==> src/rtl/pll_supervisor_pkg.sv <==
// Shared types and sizing helpers for the PLL lock supervisor and reset sequencer.
package pll_supervisor_pkg;

  typedef enum logic [2:0] {
    RST_PLL   = 3'd0,
    WAIT_LOCK = 3'd1,
    SETTLE    = 3'd2,
    RELEASE   = 3'd3,
    RUN       = 3'd4,
    FAULT     = 3'd5
  } state_e;

  localparam logic [7:0] LOSS_MAX = 8'hFF;

  // The shared counter must hold the longest dwell of any counted state.
  function automatic int cnt_width(input int rst_cycles, input int lock_timeout,
                                   input int settle_cycles, input int release_span);
    int m;
    m = rst_cycles;
    if (lock_timeout > m) m = lock_timeout;
    if (settle_cycles > m) m = settle_cycles;
    if (release_span > m) m = release_span;
    return $clog2(m) + 1;
  endfunction

endpackage

==> src/rtl/pll_supervisor_sync_ff2.sv <==
// Generic two-flop synchroniser for a single asynchronous bit; both flops load
// RESET_VAL under synchronous active-low reset.
module sync_ff2 #(
  parameter logic RESET_VAL = 1'b0
) (
  input  logic i_clk,
  input  logic i_nreset,
  input  logic i_d,
  output logic o_q
);

  logic r_meta;
  logic r_sync;

  always_ff @(posedge i_clk) begin
    if (!i_nreset) begin
      r_meta <= RESET_VAL;
      r_sync <= RESET_VAL;
    end else begin
      r_meta <= i_d;
      r_sync <= r_meta;
    end
  end

  assign o_q = r_sync;

endmodule

==> src/rtl/pll_supervisor.sv <==
// PLL lock supervisor: pulses PLL RESETB, waits for a stable lock, then releases
// the downstream reset domains in a staged order; retries failed locks, then faults.
module pll_supervisor
  import pll_supervisor_pkg::*;
#(
  parameter int RST_CYCLES    = 16,
  parameter int LOCK_TIMEOUT  = 1200,
  parameter int SETTLE_CYCLES = 120,
  parameter int NUM_STAGES    = 3,
  parameter int STAGE_GAP     = 8,
  parameter int MAX_RETRIES   = 3
) (
  input  logic                  clk_12mhz,
  input  logic                  nreset,
  input  logic                  pll_nlocked,
  input  logic                  relock_req,
  output logic                  pll_resetb,
  output logic [NUM_STAGES-1:0] core_nreset,
  output logic                  fault,
  output logic [7:0]            loss_count,
  output logic [2:0]            state_o
);

  localparam int CNT_W   = cnt_width(RST_CYCLES, LOCK_TIMEOUT, SETTLE_CYCLES,
                                     NUM_STAGES * STAGE_GAP);
  localparam int RETRY_W = $clog2(MAX_RETRIES + 1);

  typedef logic [CNT_W-1:0]   cnt_t;
  typedef logic [RETRY_W-1:0] retry_t;

  localparam cnt_t   RST_LAST     = cnt_t'(RST_CYCLES - 1);
  localparam cnt_t   TIMEOUT_LAST = cnt_t'(LOCK_TIMEOUT - 1);
  localparam cnt_t   SETTLE_LAST  = cnt_t'(SETTLE_CYCLES - 1);
  localparam cnt_t   RELEASE_LAST = cnt_t'((NUM_STAGES - 1) * STAGE_GAP);
  localparam retry_t RETRY_LIMIT  = retry_t'(MAX_RETRIES);

  logic                  w_nlocked_s;
  logic                  w_lock_s;
  state_e                r_state;
  state_e                w_state_next;
  cnt_t                  r_cnt;
  cnt_t                  w_cnt_next;
  retry_t                r_retry;
  retry_t                w_retry_next;
  logic [7:0]            r_loss;
  logic [7:0]            w_loss_next;
  logic                  r_pll_resetb;
  logic                  r_fault;
  logic [NUM_STAGES-1:0] r_core;
  logic [NUM_STAGES-1:0] w_core_next;

  // Reset value 1 so the block powers up believing the PLL is unlocked.
  sync_ff2 #(
    .RESET_VAL(1'b1)
  ) u_lock_sync (
    .i_clk   (clk_12mhz),
    .i_nreset(nreset),
    .i_d     (pll_nlocked),
    .o_q     (w_nlocked_s)
  );

  assign w_lock_s = ~w_nlocked_s;

  always_comb begin
    w_state_next = r_state;
    w_retry_next = r_retry;
    w_loss_next  = r_loss;
    case (r_state)
      RST_PLL: begin
        if (r_cnt == RST_LAST) w_state_next = WAIT_LOCK;
      end
      WAIT_LOCK: begin
        if (w_lock_s) begin
          w_state_next = SETTLE;
        end else if (r_cnt == TIMEOUT_LAST) begin
          w_retry_next = r_retry + retry_t'(1);
          w_state_next = (w_retry_next == RETRY_LIMIT) ? FAULT : RST_PLL;
        end
      end
      SETTLE: begin
        if (!w_lock_s) w_state_next = WAIT_LOCK;
        else if (r_cnt == SETTLE_LAST) w_state_next = RELEASE;
      end
      // Lock loss outranks both stage completion and a concurrent relock request.
      RELEASE, RUN: begin
        if (!w_lock_s) begin
          w_state_next = RST_PLL;
          w_retry_next = '0;
          w_loss_next  = (r_loss == LOSS_MAX) ? r_loss : r_loss + 8'd1;
        end else if ((r_state == RELEASE) && (r_cnt == RELEASE_LAST)) begin
          w_state_next = RUN;
          w_retry_next = '0;
        end else if ((r_state == RUN) && relock_req) begin
          w_state_next = RST_PLL;
          w_retry_next = '0;
        end
      end
      FAULT: begin
        if (relock_req) begin
          w_state_next = RST_PLL;
          w_retry_next = '0;
        end
      end
      default: w_state_next = RST_PLL;
    endcase
  end

  always_comb begin
    w_cnt_next = '0;
    if (w_state_next == r_state) begin
      case (r_state)
        RST_PLL, WAIT_LOCK, SETTLE, RELEASE: w_cnt_next = r_cnt + cnt_t'(1);
        default:                             w_cnt_next = '0;
      endcase
    end
  end

  // Outputs are decoded from the next state so they leave the block glitch-free.
  always_comb begin
    w_core_next = '0;
    if (w_state_next == RUN) begin
      w_core_next = '1;
    end else if (w_state_next == RELEASE) begin
      for (int k = 0; k < NUM_STAGES; k++) begin
        if (w_cnt_next >= cnt_t'(k * STAGE_GAP)) w_core_next[k] = 1'b1;
      end
    end
  end

  always_ff @(posedge clk_12mhz) begin
    if (!nreset) begin
      r_state      <= RST_PLL;
      r_cnt        <= '0;
      r_retry      <= '0;
      r_loss       <= '0;
      r_pll_resetb <= 1'b0;
      r_fault      <= 1'b0;
      r_core       <= '0;
    end else begin
      r_state      <= w_state_next;
      r_cnt        <= w_cnt_next;
      r_retry      <= w_retry_next;
      r_loss       <= w_loss_next;
      r_pll_resetb <= (w_state_next != RST_PLL) && (w_state_next != FAULT);
      r_fault      <= (w_state_next == FAULT);
      r_core       <= w_core_next;
    end
  end

  assign pll_resetb  = r_pll_resetb;
  assign core_nreset = r_core;
  assign fault       = r_fault;
  assign loss_count  = r_loss;
  assign state_o     = r_state;

endmodule

==> config.mk <==
export PLATFORM = asap7
export DESIGN_NAME = pll_supervisor
export DESIGN_NICKNAME = d
export VERILOG_FILES = /design/src/rtl/pll_supervisor_pkg.sv /design/src/rtl/pll_supervisor_sync_ff2.sv /design/src/rtl/pll_supervisor.sv
export SDC_FILE = /design/constraint.sdc
export NUM_CORES = 1
export LEC_CHECK = 0
export BUFFER_PORTS_ARGS = -buffer_cell BUFx2_ASAP7_75t_R
export CORE_MARGIN = 1
export CORE_UTILIZATION = 45
export CORNER = WC
export DETAILED_ROUTE_END_ITERATION = 7
export HOLD_SLACK_MARGIN = 6.0
export PLACE_DENSITY = 0.66
export SYNTH_ARGS = -nofsm -noshare
export SYNTH_HDL_FRONTEND = slang
export SYNTH_SLANG_ARGS = --single-unit
==> constraint.sdc <==
# times in ps, capacitances in fF
create_clock -name clk_12mhz -period 560 [get_ports clk_12mhz]
set_input_delay 112 -clock clk_12mhz [delete_from_list [all_inputs] [get_ports clk_12mhz]]
set_output_delay 112 -clock clk_12mhz [all_outputs]
set_load 1 [all_outputs]
---- Word level (Yosys, flattened, before mapping) ----
Cells that the tools add are included.
storage, ports and cells
  flip-flop bits (word level) ............. 32
  input port bits ......................... 4
  output and inout port bits .............. 16
  word-level logic and storage cells ...... 69
operators by class
  add/subtract/negate cells ............... 3
  magnitude comparators ................... 2
  eq/ne operators ......................... 20
  muxes and demuxes ....................... 24
  bitwise gates (word level) .............. 1
  reduce and logical (&&, ||, !) cells .... 10
operators by type and width
  kind                   count
  $mux 3                 12
  $mux 12                2
  $pmux 3 s5             1
  $add 12x1->12 const B  1
  $eq 12x11->1 const B   1
  $eq 12x4->1 const B    1
  $eq 12x5->1 const B    1
  $eq 12x7->1 const B    1
  $eq 3x3->1 const B     4
  $ge 12x4->1 const B    1
  $ge 12x5->1 const B    1
  $mux 2                 6
  $eq 3x2->1 const B     3
  $add 8x1->8 const B    1
  $eq 8x8->1 const B     1
  $pmux 2 s3             1
  $reduce_bool 3->1      2
  $reduce_and 5->1       1
  $ne 2x2->1 const B     2
  $ne 4x3->1 const B     1
  $reduce_or 4->1        1
  $eq 3x1->1 const B     1
  $eq 3x3->1             1
  $logic_and 1x1->1      3
  9 further kinds        10

---- Longest topological paths before layout ----
Gate-level depths: netlist of the first run.
  word-level depth ........................ 12
  gate-level depth with buffers ........... 9

---- Hierarchy ----
From an unflattened synthesis of the first run, not the netlist that was laid out.
unflattened totals
  cell total of the unflattened synthesis .. 224
  area total of the unflattened synthesis .. 27.294 µm²
modules (own cells, without submodules)
  module          times used  cells each  area each (µm²)  sequential area each (µm²)
  pll_supervisor  1           218         26.317           8.748
  sync_ff2        1           6           0.977            0.583

---- Worst setup path before layout of the first run ----
No wires, ideal clock.
  path type ............................... reg2reg
  from .................................... register r_cnt[4]
  to ...................................... register r_core[1] (netlist: core_nreset[1])
  setup time .............................. 9.2 ps
  data arrival time ....................... 487.7 ps
  data required time ...................... 550.8 ps
  path slack .............................. 63.2 ps
  stages on the path, launching flop included .. 8
  buffers on the path ..................... 0
  clock period less this slack ............ 496.8 ps
  path through ............................ DFFHQNx1 > OR5x2 > OR3x1 > OR3x1 > OR3x1 > AO22x1 > AO21x1 > OA21x2
on the way
  word-level cells in the longest chain between the ends .. 11
  elaborated cells on any way between the ends .. 23
ends and longest elaborated chain
  what                    RTL line               RTL
  from (decl)             pll_supervisor.sv:41   cnt_t r_cnt;
  from (signal assigned)  pll_supervisor.sv:141  r_cnt <= w_cnt_next;
  $eq 12x5->1             pll_supervisor.sv:90   end else if ((r_state == RELEASE) && (r_cnt == RELEASE_LAST)) begin
  $logic_and 1x1->1       pll_supervisor.sv:90
  $mux 3                  pll_supervisor.sv:90
  $mux 3                  pll_supervisor.sv:86   if (!w_lock_s) begin
  $pmux 3 s5              pll_supervisor.sv:68   case (r_state)
  $eq 3x3->1              pll_supervisor.sv:110  if (w_state_next == r_state) begin
  $mux 12                 pll_supervisor.sv:110
  $ge 12x4->1             pll_supervisor.sv:125  if (w_cnt_next >= cnt_t'(k * STAGE_GAP)) w_core_next[k] = 1'b1;
  $mux 1                  pll_supervisor.sv:125
  $mux 3                  pll_supervisor.sv:123  end else if (w_state_next == RELEASE) begin
  $mux 3 (*)              pll_supervisor.sv:121  if (w_state_next == RUN) begin
  to (signal assigned)    pll_supervisor.sv:146  r_core <= w_core_next;
  to (decl)               pll_supervisor.sv:49   logic [NUM_STAGES-1:0] r_core;
Mark *: on every way between the ends. The rest lies on a longest branch, timed or not.
A chain may end at the register's enable or synchronous reset.

---- Worst setup path after layout of the first run ----
  from .................................... register r_cnt[0]
  to ...................................... register r_core[1] (netlist: core_nreset[1])
The elaborated chain is that of the path after synthesis.

==> load_flow_metrics.sql, run 1 <==
INSERT INTO impl_metrics (metric_group, metric, value, unit) VALUES
('run_status', 'status', 'finished clean', ''),
('synthesis', 'synth_seq_area_share', '0.362', ''),
('routing', 'm2Wirelength', '181', 'um'),
('clock_network', 'clock_path_buffers', '2', ''),
('power', 'power_report.internal_total', '67.5', 'uW'),
('floorplan', 'initial_standard_cell_utilization_of_the_core', '0.471', ''),
('clock_network', 'htreeDepth', '2', ''),
('setup_path', 'critical_path_required', '632', 'ps'),
('final_layout', 'multi_input_area', '14.2', 'um^2'),
('final_layout', 'layout_utilization', '0.526', ''),
('synthesis', 'dominant_combinational_cell_family_by_area_after_synthesis', 'simple AND/OR/NAND/NOR gates', ''),
('sta', 'worst_clock_skew', '7.56', 'ps'),
('final_layout', 'number_of_inserted_diodes', '0', ''),
('setup_path', 'critical_path.endpoint_type', 'register', ''),
('sta', 'slew_headroom', '0.590', ''),
('routing', 'detailedRoute.firstIterationViolations', '58', ''),
('sta', 'worst_pin_slew', '131', 'ps'),
('power', 'share_seq_of_total_power', '0.623', ''),
('clock_network', 'cts_inserted_buffers', '5', ''),
('global_routing', 'largest_net_degree_at_the_start_of_global_routing', '24', ''),
('placed_design', 'pre_cts_ws', '42.6', 'ps'),
('setup_path', 'critical_path_arrival', '600', 'ps'),
('global_routing', 'globalRouteTotalUtil', '0.0585', ''),
('clock_network', 'hold_buffers', '0', ''),
('sta', 'setup_viol_count_final', '0', ''),
('sta', 'fin_ws', '32.3', 'ps'),
('synthesis', 'syn_area', '25.7', 'um^2'),
('hold_path', 'hp-class', 'input port to register', ''),
('floorplan', 'floorplan.die.height', '9.56', 'um'),
('floorplan', 'die_x', '9.56', 'um'),
('power', 'clock_power_share', '0.335', ''),
('clock_network', 'cts_tree', 'built', ''),
('floorplan', 'floorplan.die_area', '91.5', 'um^2'),
('routing', 'viasPerCell', '6.20', ''),
('final_layout', 'layout.cells.most_common', 'DFFHQNx1', ''),
('routing', 'dr_wl_m4', '31', 'um'),
('sta', 'hold_viol', '0', ''),
('clock_network', 'post-cts-setup-buffers', '0', ''),
('final_layout', 'final_layout_size_suffix_gt1_frac', '0.329', ''),
('synthesis', 'synth_cell_type_count', '33', ''),
('floorplan', 'num_rows', '27', ''),
('power', 'power.static_leakage', '0.397', 'uW'),
('synthesis', 'synth_compound_gate_area_share', '0.140', ''),
('synthesis', 'post-synth-top-area-fraction', '0.362', ''),
('global_routing', 'first_global_vias', '1577', ''),
('clock_network', 'clkTransAtPathRegs', '47', 'ps'),
('clock_network', 'clock-root-buffer', 'BUFx2', ''),
('final_layout', 'final_area', '28.8', 'um^2'),
('routing', 'drt_pass1_iterations', '3', ''),
('power', 'comb_power_share', '0.042', ''),
('final_layout', 'finalNetCount', '234', ''),
('sta', 'finalCritPeriodShare', '0.942', ''),
('synthesis', 'syn_area_per_cell', '0.123', 'um^2'),
('power', 'pwr_density_cell', '3040', 'mW/mm^2'),
('setup_path', 'critical_path_class', 'register to register', ''),
('sta', 'final.min_clock_period', '528', 'ps'),
('synthesis', 'number_of_flip_flops_and_latches_in_the_synthesized_netlist', '32', ''),
('placed_design', 'place.port_buffers', '19', ''),
('placed_design', 'dpl_cell_area', '28.2', 'um^2'),
('routing', 'routed_wl', '404', 'um'),
('routing', 'drc', '0', ''),
('power', 'switching_power', '19.8', 'uW'),
('clock_network', 'clkLatencyLatePin', '75', 'ps'),
('global_routing', 'grt_overflow', '0', ''),
('clock_network', 'number_of_gates_resized_after_cts', '0', ''),
('global_routing', 'grt_first_pass_wirelength', '678', 'um'),
('clock_network', 'cts.sinks', '32', ''),
('sta', 'final_max_slew_viol_count', '0', ''),
('setup_path', 'critical_path.max_fanout', '7', ''),
('power', 'vdd_ir_drop_max', '809', 'uV'),
('routing', 'via_count', '1766', '');
per-layer routing:
metal,up-vias,part of all wire,GRT usage
M6,0,0,0
M7,-,0,0
M1,757,-,-
M2,921,0.45,0.137
M5,0,0.030,0.0206
M3,72,0.44,0.103
M4,16,0.077,0.0262
final cells by class:
class / count / area share
Sequential cell: 32 / 0.324
Inverter: 32 / 0.0496
Multi-Input combinational cell: 136 / 0.492
Tap cell: 54 / 0.0547
Clock buffer: 8 / 0.0218
Timing Repair Buffer: 23 / 0.0582
synthesized netlist by cell type:
cell / n
OA31x2: 3
BUFx2: 7
AND3x1: 16
AOI21x1: 2
OR2x4: 3
NAND2x1: 20
AND3x2: 4
OR5x2: 1
AND5x2: 1
XNOR2x2: 4
AND4x1: 4
AO32x1: 1
DFFHQNx1: 32
AO22x1: 1
OR4x1: 8
OR2x2: 5
AND2x4: 1
INVx2: 2
OA211x2: 5
NOR2x1: 6
INVx1: 30
AND2x2: 9
NAND3x1: 1
OR3x1: 15
XOR2x2: 1
OR5x1: 5
BUFx3: 2
OA21x2: 6
AND5x1: 2
OAI21x1: 4
AO21x1: 7
AOI221x1: 1
BUFx6f: 1
power by group through the flow:
stage                     sequential [uW]  combinational (uW)  clock, uW
after detailed placement             56.9                3.69          0
after global placement               56.9                3.66          0
after floorplan                      56.5                3.86          0
after CTS                            54.6                3.71       29.9
final                                54.6                3.69       29.3
after global routing                 54.7                3.91       31.6
flip-flops by register name (all words and copies together), names as in the netlist:
name and cells:
state_o 3, pll_resetb 1, core_nreset 3, r_cnt 12
loss_count 8, fault 1, u_lock_sync.r_meta 1, r_retry 2
u_lock_sync.o_q 1
worst max-delay path, stage by stage (launching register included):
cell and delay (ps):
DFFHQNx1 120, OR4x1 84, OR2x2 50, OR5x1 77, OA211x2 59, AND5x2 57, AO21x1 40, OA21x2 37
per-stage QoR:
stage          instances  hold slack (ps)
5_1_grt              285             48.2
3_5_place_dp         277             69.0
3_3_place_gp         277             67.9
6_report             285             54.3
4_1_cts              285             53.4
2_1_floorplan        210             67.4
kinds of logic (layout without fill, tap and decap cells):
kind of cell           count (synthesis)  in the layout
AO/OA/AOI/OAI                         30             30
flip-flops                            32             32
AND/OR/NAND/NOR                      101            101
buffers and inverters                 42             63
XOR/XNOR                               5              5
path summary, 6_finish.rpt:
check	from	endpoint	slack, ps	depth (start not counted)
setup reg to reg	r_cnt[0]	core_nreset[1]	32	7
hold reg to reg	u_lock_sync.r_meta	u_lock_sync.o_q	68	1
setup / recovery	r_cnt[0]	core_nreset[1]	32	7
hold / removal	pll_nlocked	u_lock_sync.r_meta	54	3
Note: power is estimated with default switching activity, not from simulation.
==> run 2: changes to the inputs <==
--- a/config.mk
+++ b/config.mk
@@ -11,7 +11,7 @@
 export CORNER = WC
 export DETAILED_ROUTE_END_ITERATION = 7
 export HOLD_SLACK_MARGIN = 6.0
-export PLACE_DENSITY = 0.66
+export PLACE_DENSITY = 0.69
 export SYNTH_ARGS = -nofsm -noshare
 export SYNTH_HDL_FRONTEND = slang
 export SYNTH_SLANG_ARGS = --single-unit
==> constraint.sdc (replaced) <==
# times in ps, capacitances in fF
create_clock -name clk_12mhz -period 460 [get_ports clk_12mhz]
set_input_delay 92 -clock clk_12mhz [delete_from_list [all_inputs] [get_ports clk_12mhz]]
set_output_delay 92 -clock clk_12mhz [all_outputs]
set_load 1 [all_outputs]
==> run 2 against run 1 <==
Against the previous run: the run now ends with setup timing unresolved; sequential share of layout area shrank 3.2 points; hold slack worse by 20 ps; combinational power is 95% higher; fmax rose by 9.6%; final cell count increased by 14%; total power up 25%; first-iteration DRC count down 31%; utilization increased by 5.7 points; design area up 11%.
==> load_flow_metrics.sql, run 2 (synthesized netlist as in run 1, its figures left out) <==
INSERT INTO impl_metrics (metric_group, metric, value, unit) VALUES
('hold_path', 'hold_depth', '3', ''),
('clock_network', 'clkLatencyLatePin', '76', 'ps'),
('placed_design', 'place.port_buffers', '19', ''),
('power', 'power.static_leakage', '0.470', 'uW'),
('sta', 'final_max_slew_viol_count', '0', ''),
('sta', 'hold_viol', '0', ''),
('floorplan', 'floorplan.die.height', '9.56', 'um'),
('sta', 'worst_pin_slew', '130', 'ps'),
('clock_network', 'htreeDepth', '2', ''),
('clock_network', 'cts_tree', 'built', ''),
('global_routing', 'grt_overflow', '0', ''),
('clock_network', 'clock_path_buffers', '2', ''),
('final_layout', 'layout.cells.non_filler', '326', ''),
('routing', 'drc', '0', ''),
('routing', 'maxUsedRoutingLayer', 'M5', ''),
('setup_path', 'timing.critical_path.slowest_cell_delay', '110', 'ps'),
('clock_network', 'clkTransAtPathRegs', '47', 'ps'),
('sta', 'setup_repair_after_global_routing_missed_its_margin', 'yes', ''),
('final_layout', 'layout.cells.most_common', 'BUFx2', ''),
('final_layout', 'finalNetCount', '275', ''),
('routing', 'dr_wl_m3', '194', 'um'),
('routing', 'drt_pass1_iterations', '3', ''),
('final_layout', 'largest_register_ffs', '12', ''),
('power', 'vdd_ir_drop_max', '795', 'uV'),
('final_layout', 'registers.top_by_ff_count', 'r_cnt', ''),
('sta', 'final.min_clock_period', '481', 'ps'),
('global_routing', 'globalRouteTotalUtil', '0.0620', ''),
('floorplan', 'design.portCount', '20', ''),
('power', 'comb_power_share', '0.066', ''),
('hold_path', 'hp-class', 'input port to register', ''),
('global_routing', 'grt_first_pass_wirelength', '722', 'um'),
('final_layout', 'final_layout_size_suffix_gt1_frac', '0.430', ''),
('routing', 'detail_route.wl_per_cell', '1.34', 'um'),
('sta', 'fin_ws', '-21.3', 'ps'),
('setup_path', 'worstSetupStartpointType', 'register', ''),
('setup_path', 'critical_path_depth', '7', ''),
('global_routing', 'first_global_vias', '1709', ''),
('run_status', 'failing_checks', 'setup timing', ''),
('sta', 'finalCritPeriodShare', '1.05', ''),
('routing', 'via_count', '1928', ''),
('power', 'share_seq_of_total_power', '0.603', ''),
('routing', 'm2Wirelength', '196', 'um'),
('final_layout', 'mostFrequentLayoutCells', 'BUFx2 (62), DFFHQNx1 (32), INVx1 (30)', ''),
('setup_path', 'critical_path_class', 'register to register', ''),
('clock_network', 'clock-root-buffer', 'BUFx2', ''),
('sta', 'worst_clock_skew', '6.98', 'ps'),
('sta', 'setup_viol_count_final', '16', ''),
('setup_path', 'critical_path_arrival', '555', 'ps'),
('power', 'total_power', '110', 'uW'),
('power', 'power_report.internal_total', '83.9', 'uW'),
('setup_path', 'critical_path.endpoint_type', 'register', ''),
('power', 'sw_frac_of_total', '0.230', ''),
('floorplan', 'num_rows', '27', ''),
('setup_path', 'timing.critical_path.cells', 'OR4x1, OR2x2, OR5x1, OA211x2, AND5x2, AO21x1, OA21x2', ''),
('floorplan', 'die_x', '9.56', 'um'),
('routing', 'dr_wl_m4', '32', 'um'),
('placed_design', 'detailedPlacementHpwl', '339', 'um'),
('floorplan', 'coreArea', '54.7', 'um^2'),
('clock_network', 'cts.sinks', '32', ''),
('final_layout', 'number_of_inserted_diodes', '0', ''),
('routing', 'viasPerCell', '5.91', ''),
('sta', 'max_freq', '2080', 'MHz'),
('setup_path', 'cp_top_family', 'simple AND/OR/NAND/NOR gates', ''),
('setup_path', 'reg2reg_setup_slack', '-21', 'ps'),
('power', 'switching_power', '25.2', 'uW'),
('clock_network', 'cts_inserted_buffers', '5', ''),
('power', 'pwr_density_cell', '3430', 'mW/mm^2'),
('routing', 'detailedRoute.firstIterationViolations', '40', ''),
('placed_design', 'placed_instance_count', '313', ''),
('setup_path', 'critical_path.slowest_cell', 'DFFHQNx1', ''),
('routing', 'drt.antenna.violating_nets', '0', ''),
('run_status', 'status', 'complete, but fails checks', ''),
('placed_design', 'place.gp.congestion', '0.522', ''),
('setup_path', 'critical_path.max_fanout', '6', ''),
('final_layout', 'synthToLayoutAreaGrowth', '24.0', '%'),
('final_layout', 'layout_utilization', '0.583', ''),
('power', 'clock_power_share', '0.331', ''),
('routing', 'routed_wl', '438', 'um'),
('run', 'cap_viol_max_count', '0', ''),
('sta', 'slew_headroom', '0.593', ''),
('setup_path', 'buffers_inverters_on_critical_path', '0', ''),
('global_routing', 'largest_net_degree_at_the_start_of_global_routing', '24', ''),
('setup_path', 'critical_path_required', '534', 'ps'),
('setup_path', 'reg2reg_depth', '7', ''),
('floorplan', 'initial_standard_cell_utilization_of_the_core', '0.471', ''),
('floorplan', 'floorplan.die_area', '91.5', 'um^2');
==> run 2: path summary, 6_finish.rpt <==
| path | start | to |
|---|---|---|
| setup / recovery | r_cnt[0] | core_nreset[1] |
| hold / removal | pll_nlocked | u_lock_sync.r_meta |
| setup reg to reg | r_cnt[0] | core_nreset[1] |
| hold reg to reg | u_lock_sync.r_meta | u_lock_sync.o_q |
==> run 2: worst reg2reg max path: stages, from the launching register on <==
cell      delay (ps)
DFFHQNx1         110
OR4x1             74
OR2x2             47
OR5x1             75
OA211x2           60
AND5x2            40
AO21x1            37
OA21x2            37
==> run 2: area by class of cell <==
class                   count  area, um^2
inverters                  32        1.43
multi-input cells         136        14.2
well taps                  54        1.57
fillers                   312        22.8
clock buffers               8       0.627
repair buffers             64        4.80
flip-flops and latches     32        9.33
==> run 2: power groups by stage <==
stage / clock network, uW / registers (uW) / logic [uW]
6_report: 36.3 / 66.1 / 7.19
2_1_floorplan: 0 / 68.7 / 4.63
4_1_cts: 36.9 / 66.1 / 6.84
3_5_place_dp: 0 / 69.0 / 6.37
5_1_grt: 38.7 / 66.1 / 7.50
3_3_place_gp: 0 / 68.9 / 6.35
==> run 2: metrics by stage <==
step / hold slack, ps / cell area [um^2] / setup TNS, ps / worst slack, ps
3_5_place_dp: 70.1 / 30.9 / -166 / -18.2
6_report: 34.2 / 31.9 / -139 / -21.3
5_1_grt: 30.0 / 31.9 / -297 / -30.4
2_1_floorplan: 67.4 / 25.7 / -218 / -36.3
3_3_place_gp: 67.4 / 30.9 / -49.7 / -9.89
4_1_cts: 31.3 / 31.7 / -134 / -19.3
==> run 2: repair_timing <==
action | CTS | global route
hold buffers | 0 | 0
resized for setup | 0 | 3
pin swaps | 7 | 6
setup buffers | 2 | 3
hold endpoints to repair | 0 | 0
setup endpoints to repair | 16 | 17
==> run 2: per-layer routing <==
layer	global-route usage	vias to the layer above
M7	0	-
M6	0	0
M5	0.0250	0
M4	0.0257	17
M3	0.108	64
M2	0.146	1008
M1	-	839
==> run 3: changes to the inputs <==
--- a/config.mk
+++ b/config.mk
@@ -5,13 +5,14 @@
 export SDC_FILE = /design/constraint.sdc
 export NUM_CORES = 1
 export LEC_CHECK = 0
+export ABC_AREA = 1
 export BUFFER_PORTS_ARGS = -buffer_cell BUFx2_ASAP7_75t_R
 export CORE_MARGIN = 1
 export CORE_UTILIZATION = 45
 export CORNER = WC
 export DETAILED_ROUTE_END_ITERATION = 7
 export HOLD_SLACK_MARGIN = 6.0
-export PLACE_DENSITY = 0.69
+export PLACE_DENSITY = 0.68
 export SYNTH_ARGS = -nofsm -noshare
 export SYNTH_HDL_FRONTEND = slang
 export SYNTH_SLANG_ARGS = --single-unit
==> run 3 against run 2 <==
Against the previous run: the run still ends with setup timing unresolved; non-clock buffer count grew 38; combinational power shrank 24%; die area grew 17%; synthesized area grew 21%; clock power grew 5.8%; final cell count grew 32%; flip-flop and latch count is the same; fmax shrank 6.0%; first-iteration DRC count shrank 30%; via count grew 27%; design area grew 28%.
==> load_flow_metrics.sql, run 3 <==
INSERT INTO impl_metrics (metric_group, metric, value, unit) VALUES
('sta', 'final_max_slew_viol_count', '0', ''),
('run_status', 'failing_checks', 'setup timing', ''),
('sta', 'hold_viol', '0', ''),
('hold_path', 'hold_depth', '2', ''),
('final_layout', 'layout.cells.most_common', 'BUFx2', ''),
('sta', 'max_freq', '1950', 'MHz'),
('sta', 'setup_repair_after_global_routing_missed_its_margin', 'yes', ''),
('synthesis', 'dominant_combinational_cell_family_by_area_after_synthesis', 'simple AND/OR/NAND/NOR gates', ''),
('floorplan', 'floorplan.die.height', '10.3', 'um'),
('sta', 'final.min_clock_period', '512', 'ps'),
('setup_path', 'reg2reg_depth', '14', ''),
('clock_network', 'cts.sinks', '32', ''),
('floorplan', 'num_rows', '30', ''),
('synthesis', 'synth_cells', '271', ''),
('floorplan', 'floorplan.die_area', '107', 'um^2'),
('floorplan', 'die_x', '10.3', 'um'),
('run_status', 'status', 'complete, but fails checks', ''),
('setup_path', 'critical_path_class', 'register to register', ''),
('synthesis', 'syn_area', '31.2', 'um^2'),
('final_layout', 'registers.top_by_ff_count', 'r_cnt', ''),
('sta', 'fin_ws', '-51.9', 'ps'),
('final_layout', 'finalNetCount', '372', ''),
('clock_network', 'hold_buffers', '0', ''),
('synthesis', 'synth_warnings', '1', ''),
('sta', 'worst_pin_slew', '131', 'ps'),
('synthesis', 'synth_largest_area_cell', 'DFFHQNx1', ''),
('clock_network', 'clkTransAtPathRegs', '50', 'ps'),
('final_layout', 'largest_register_ffs', '12', ''),
('clock_network', 'cts_tree', 'built', ''),
('clock_network', 'clock_path_buffers', '2', ''),
('clock_network', 'htreeDepth', '2', ''),
('routing', 'drc', '0', ''),
('routing', 'drt_pass1_iterations', '2', ''),
('sta', 'finalCritPeriodShare', '1.11', ''),
('routing', 'drt.antenna.violating_nets', '0', ''),
('synthesis', 'post_synth_and_or_nand_nor_area_fraction', '0.434', ''),
('synthesis', 'synth_xor_xnor_area_share', '0.00514', ''),
('final_layout', 'synthToLayoutAreaGrowth', '30.9', '%'),
('setup_path', 'critical_path.max_fanout', '5', ''),
('synthesis', 'synth-main-ff-cell', 'DFFHQNx1', ''),
('synthesis', 'syn_area_per_cell', '0.115', 'um^2'),
('setup_path', 'reg2reg_setup_slack', '-52', 'ps'),
('synthesis', 'synth_seq_area_share', '0.299', ''),
('routing', 'dr_wl_m3', '278', 'um'),
('global_routing', 'first_global_vias', '2384', ''),
('final_layout', 'multi_input_area', '18.7', 'um^2'),
('synthesis', 'number_of_flip_flops_and_latches_in_the_synthesized_netlist', '32', ''),
('global_routing', 'grt_overflow', '0', ''),
('global_routing', 'globalRouteTotalUtil', '0.0689', ''),
('sta', 'worst_clock_skew', '9.44', 'ps'),
('floorplan', 'design.portCount', '20', ''),
('final_layout', 'area.sequential', '9.33', 'um^2'),
('floorplan', 'initial_standard_cell_utilization_of_the_core', '0.466', ''),
('setup_path', 'critical_path_arrival', '566', 'ps'),
('hold_path', 'hp-class', 'input port to register', ''),
('floorplan', 'coreArea', '66.9', 'um^2'),
('routing', 'viasPerCell', '5.69', ''),
('routing', 'detailedRoute.firstIterationViolations', '28', ''),
('setup_path', 'critical_path.endpoint_type', 'register', ''),
('power', 'power.static_leakage', '0.637', 'uW'),
('routing', 'routed_wl', '568', 'um'),
('placed_design', 'place.gp.congestion', '0.554', ''),
('synthesis', 'post_synth_fa_ha_maj_area_fraction', '0', ''),
('clock_network', 'cts_inserted_buffers', '5', ''),
('final_layout', 'final_area', '40.9', 'um^2'),
('run', 'cap_viol_max_count', '0', ''),
('synthesis', 'syn-num-nets', '275', ''),
('synthesis', 'yosys-top-cells-count', 'INVx1 (41), NAND2x1 (41), DFFHQNx1 (32)', ''),
('final_layout', 'mostFrequentLayoutCells', 'BUFx2 (89), INVx1 (39), NAND2x1 (37)', ''),
('placed_design', 'detailedPlacementHpwl', '469', 'um'),
('power', 'pwr_density_cell', '2680', 'mW/mm^2'),
('global_routing', 'grt_first_pass_wirelength', '973', 'um'),
('power', 'total_power', '110', 'uW'),
('global_routing', 'largest_net_degree_at_the_start_of_global_routing', '19', ''),
('setup_path', 'critical_path_required', '514', 'ps'),
('synthesis', 'synth_compound_gate_area_share', '0.144', ''),
('routing', 'via_count', '2443', ''),
('final_layout', 'filler_cell_count', '380', ''),
('final_layout', 'number_of_inserted_diodes', '0', ''),
('synthesis', 'ys_top_cells_by_area', 'DFFHQNx1 (30%), NAND2x1 (11%), AND3x1 (7.6%), INVx1 (5.7%), NOR2x1 (5.6%)', ''),
('routing', 'detail_route.wl_per_cell', '1.32', 'um'),
('sta', 'setup_viol_count_final', '16', ''),
('routing', 'dr_wl_m4', '51', 'um'),
('power', 'vdd_ir_drop_max', '1110', 'uV'),
('synthesis', 'ys_async_sr_fraction', '0', ''),
('synthesis', 'post-synth-top-area-fraction', '0.299', ''),
('clock_network', 'clkLatencyLatePin', '78', 'ps'),
('routing', 'm2Wirelength', '215', 'um'),
('final_layout', 'final_layout_size_suffix_gt1_frac', '0.425', ''),
('placed_design', 'place.port_buffers', '19', ''),
('placed_design', 'dpl_cell_area', '38.9', 'um^2'),
('synthesis', 'synth_cell_type_count', '31', ''),
('clock_network', 'clock-root-buffer', 'BUFx2', ''),
('sta', 'hold-worst-slack', '46.1', 'ps'),
('sta', 'slew_headroom', '0.591', ''),
('setup_path', 'worstSetupStartpointType', 'register', '');
-- run 3: changes by cell type after synthesis, moves of 6 or more --
cell     change
INVx1       +11
AND3x1      +11
AOI21x1     +13
NOR2x2       +7
NAND2x1     +21
OR3x1        -7
OAI21x1      +7
NOR3x1       +6
NOR2x1      +14
-- run 3: final timing paths --
kind | start | to
max | r_cnt[0] | core_nreset[2]
min | pll_nlocked | u_lock_sync.r_meta
max reg2reg | r_cnt[0] | core_nreset[2]
min reg2reg | u_lock_sync.r_meta | u_lock_sync.o_q
-- run 3: final cells by class --
class                   instances  area share
clock inverters                 1     0.00178
multi-input cells             179       0.459
inverters                      48      0.0575
flip-flops and latches         32       0.228
clock buffers                   7      0.0146
repair buffers                102       0.196
well taps                      60      0.0428
-- run 3: per-layer routing --
layer / track usage / share of wire
M7: 0 / 0
M6: 0 / 0
M5: 0.0261 / 0.040
M4: 0.0221 / 0.090
M3: 0.142 / 0.49
M2: 0.143 / 0.38
-- run 3: report_power, final --
group	switching, uW	internal [uW]
sequential	0.751	65.0
clock	22.9	15.6
combinational	2.78	2.12
total	26.4	82.6
-- run 3: worst max-delay path, cell delays in order, from the launching register on --
cell and delay (ps):
DFFHQNx1 118, NOR2x2 32, NAND2x2 21, NOR2x2 30, BUFx6f 32, NAND2x2 12
NOR2x1 21, INVx1 19, OR3x1 50, NAND2x1 19, AND3x1 44, OAI21x1 19
NAND2x1 22, NOR2x1 27, AOI21x1 21
-- run 3: cells by family (layout without fill, tap and decap cells) --
family | after synthesis | count (layout)
compound gates | 40 | 40
xor+xnor | 1 | 1
simple gates | 138 | 138
buf+inv | 60 | 158
flops | 32 | 32
-- run 3: through the flow --
step / TNS, ps / util / cells / worst slack [ps]
floorplan: -239 / - / 271 / -34.6
global placement: -467 / 0.581 / 413 / -38.7
detailed placement: -582 / 0.581 / 413 / -46.2
CTS: -600 / 0.595 / 422 / -52.6
global route: -916 / 0.610 / 429 / -70.7
finish: -572 / 0.610 / 429 / -51.9
-- run 3: timing repair --
action / in CTS / in global routing
setup buffers: 1 / 7
cloned: 0 / 0
endpoints found under the setup margin: 21 / 23
pin swaps: 5 / 1
gates resized for setup: 5 / 11
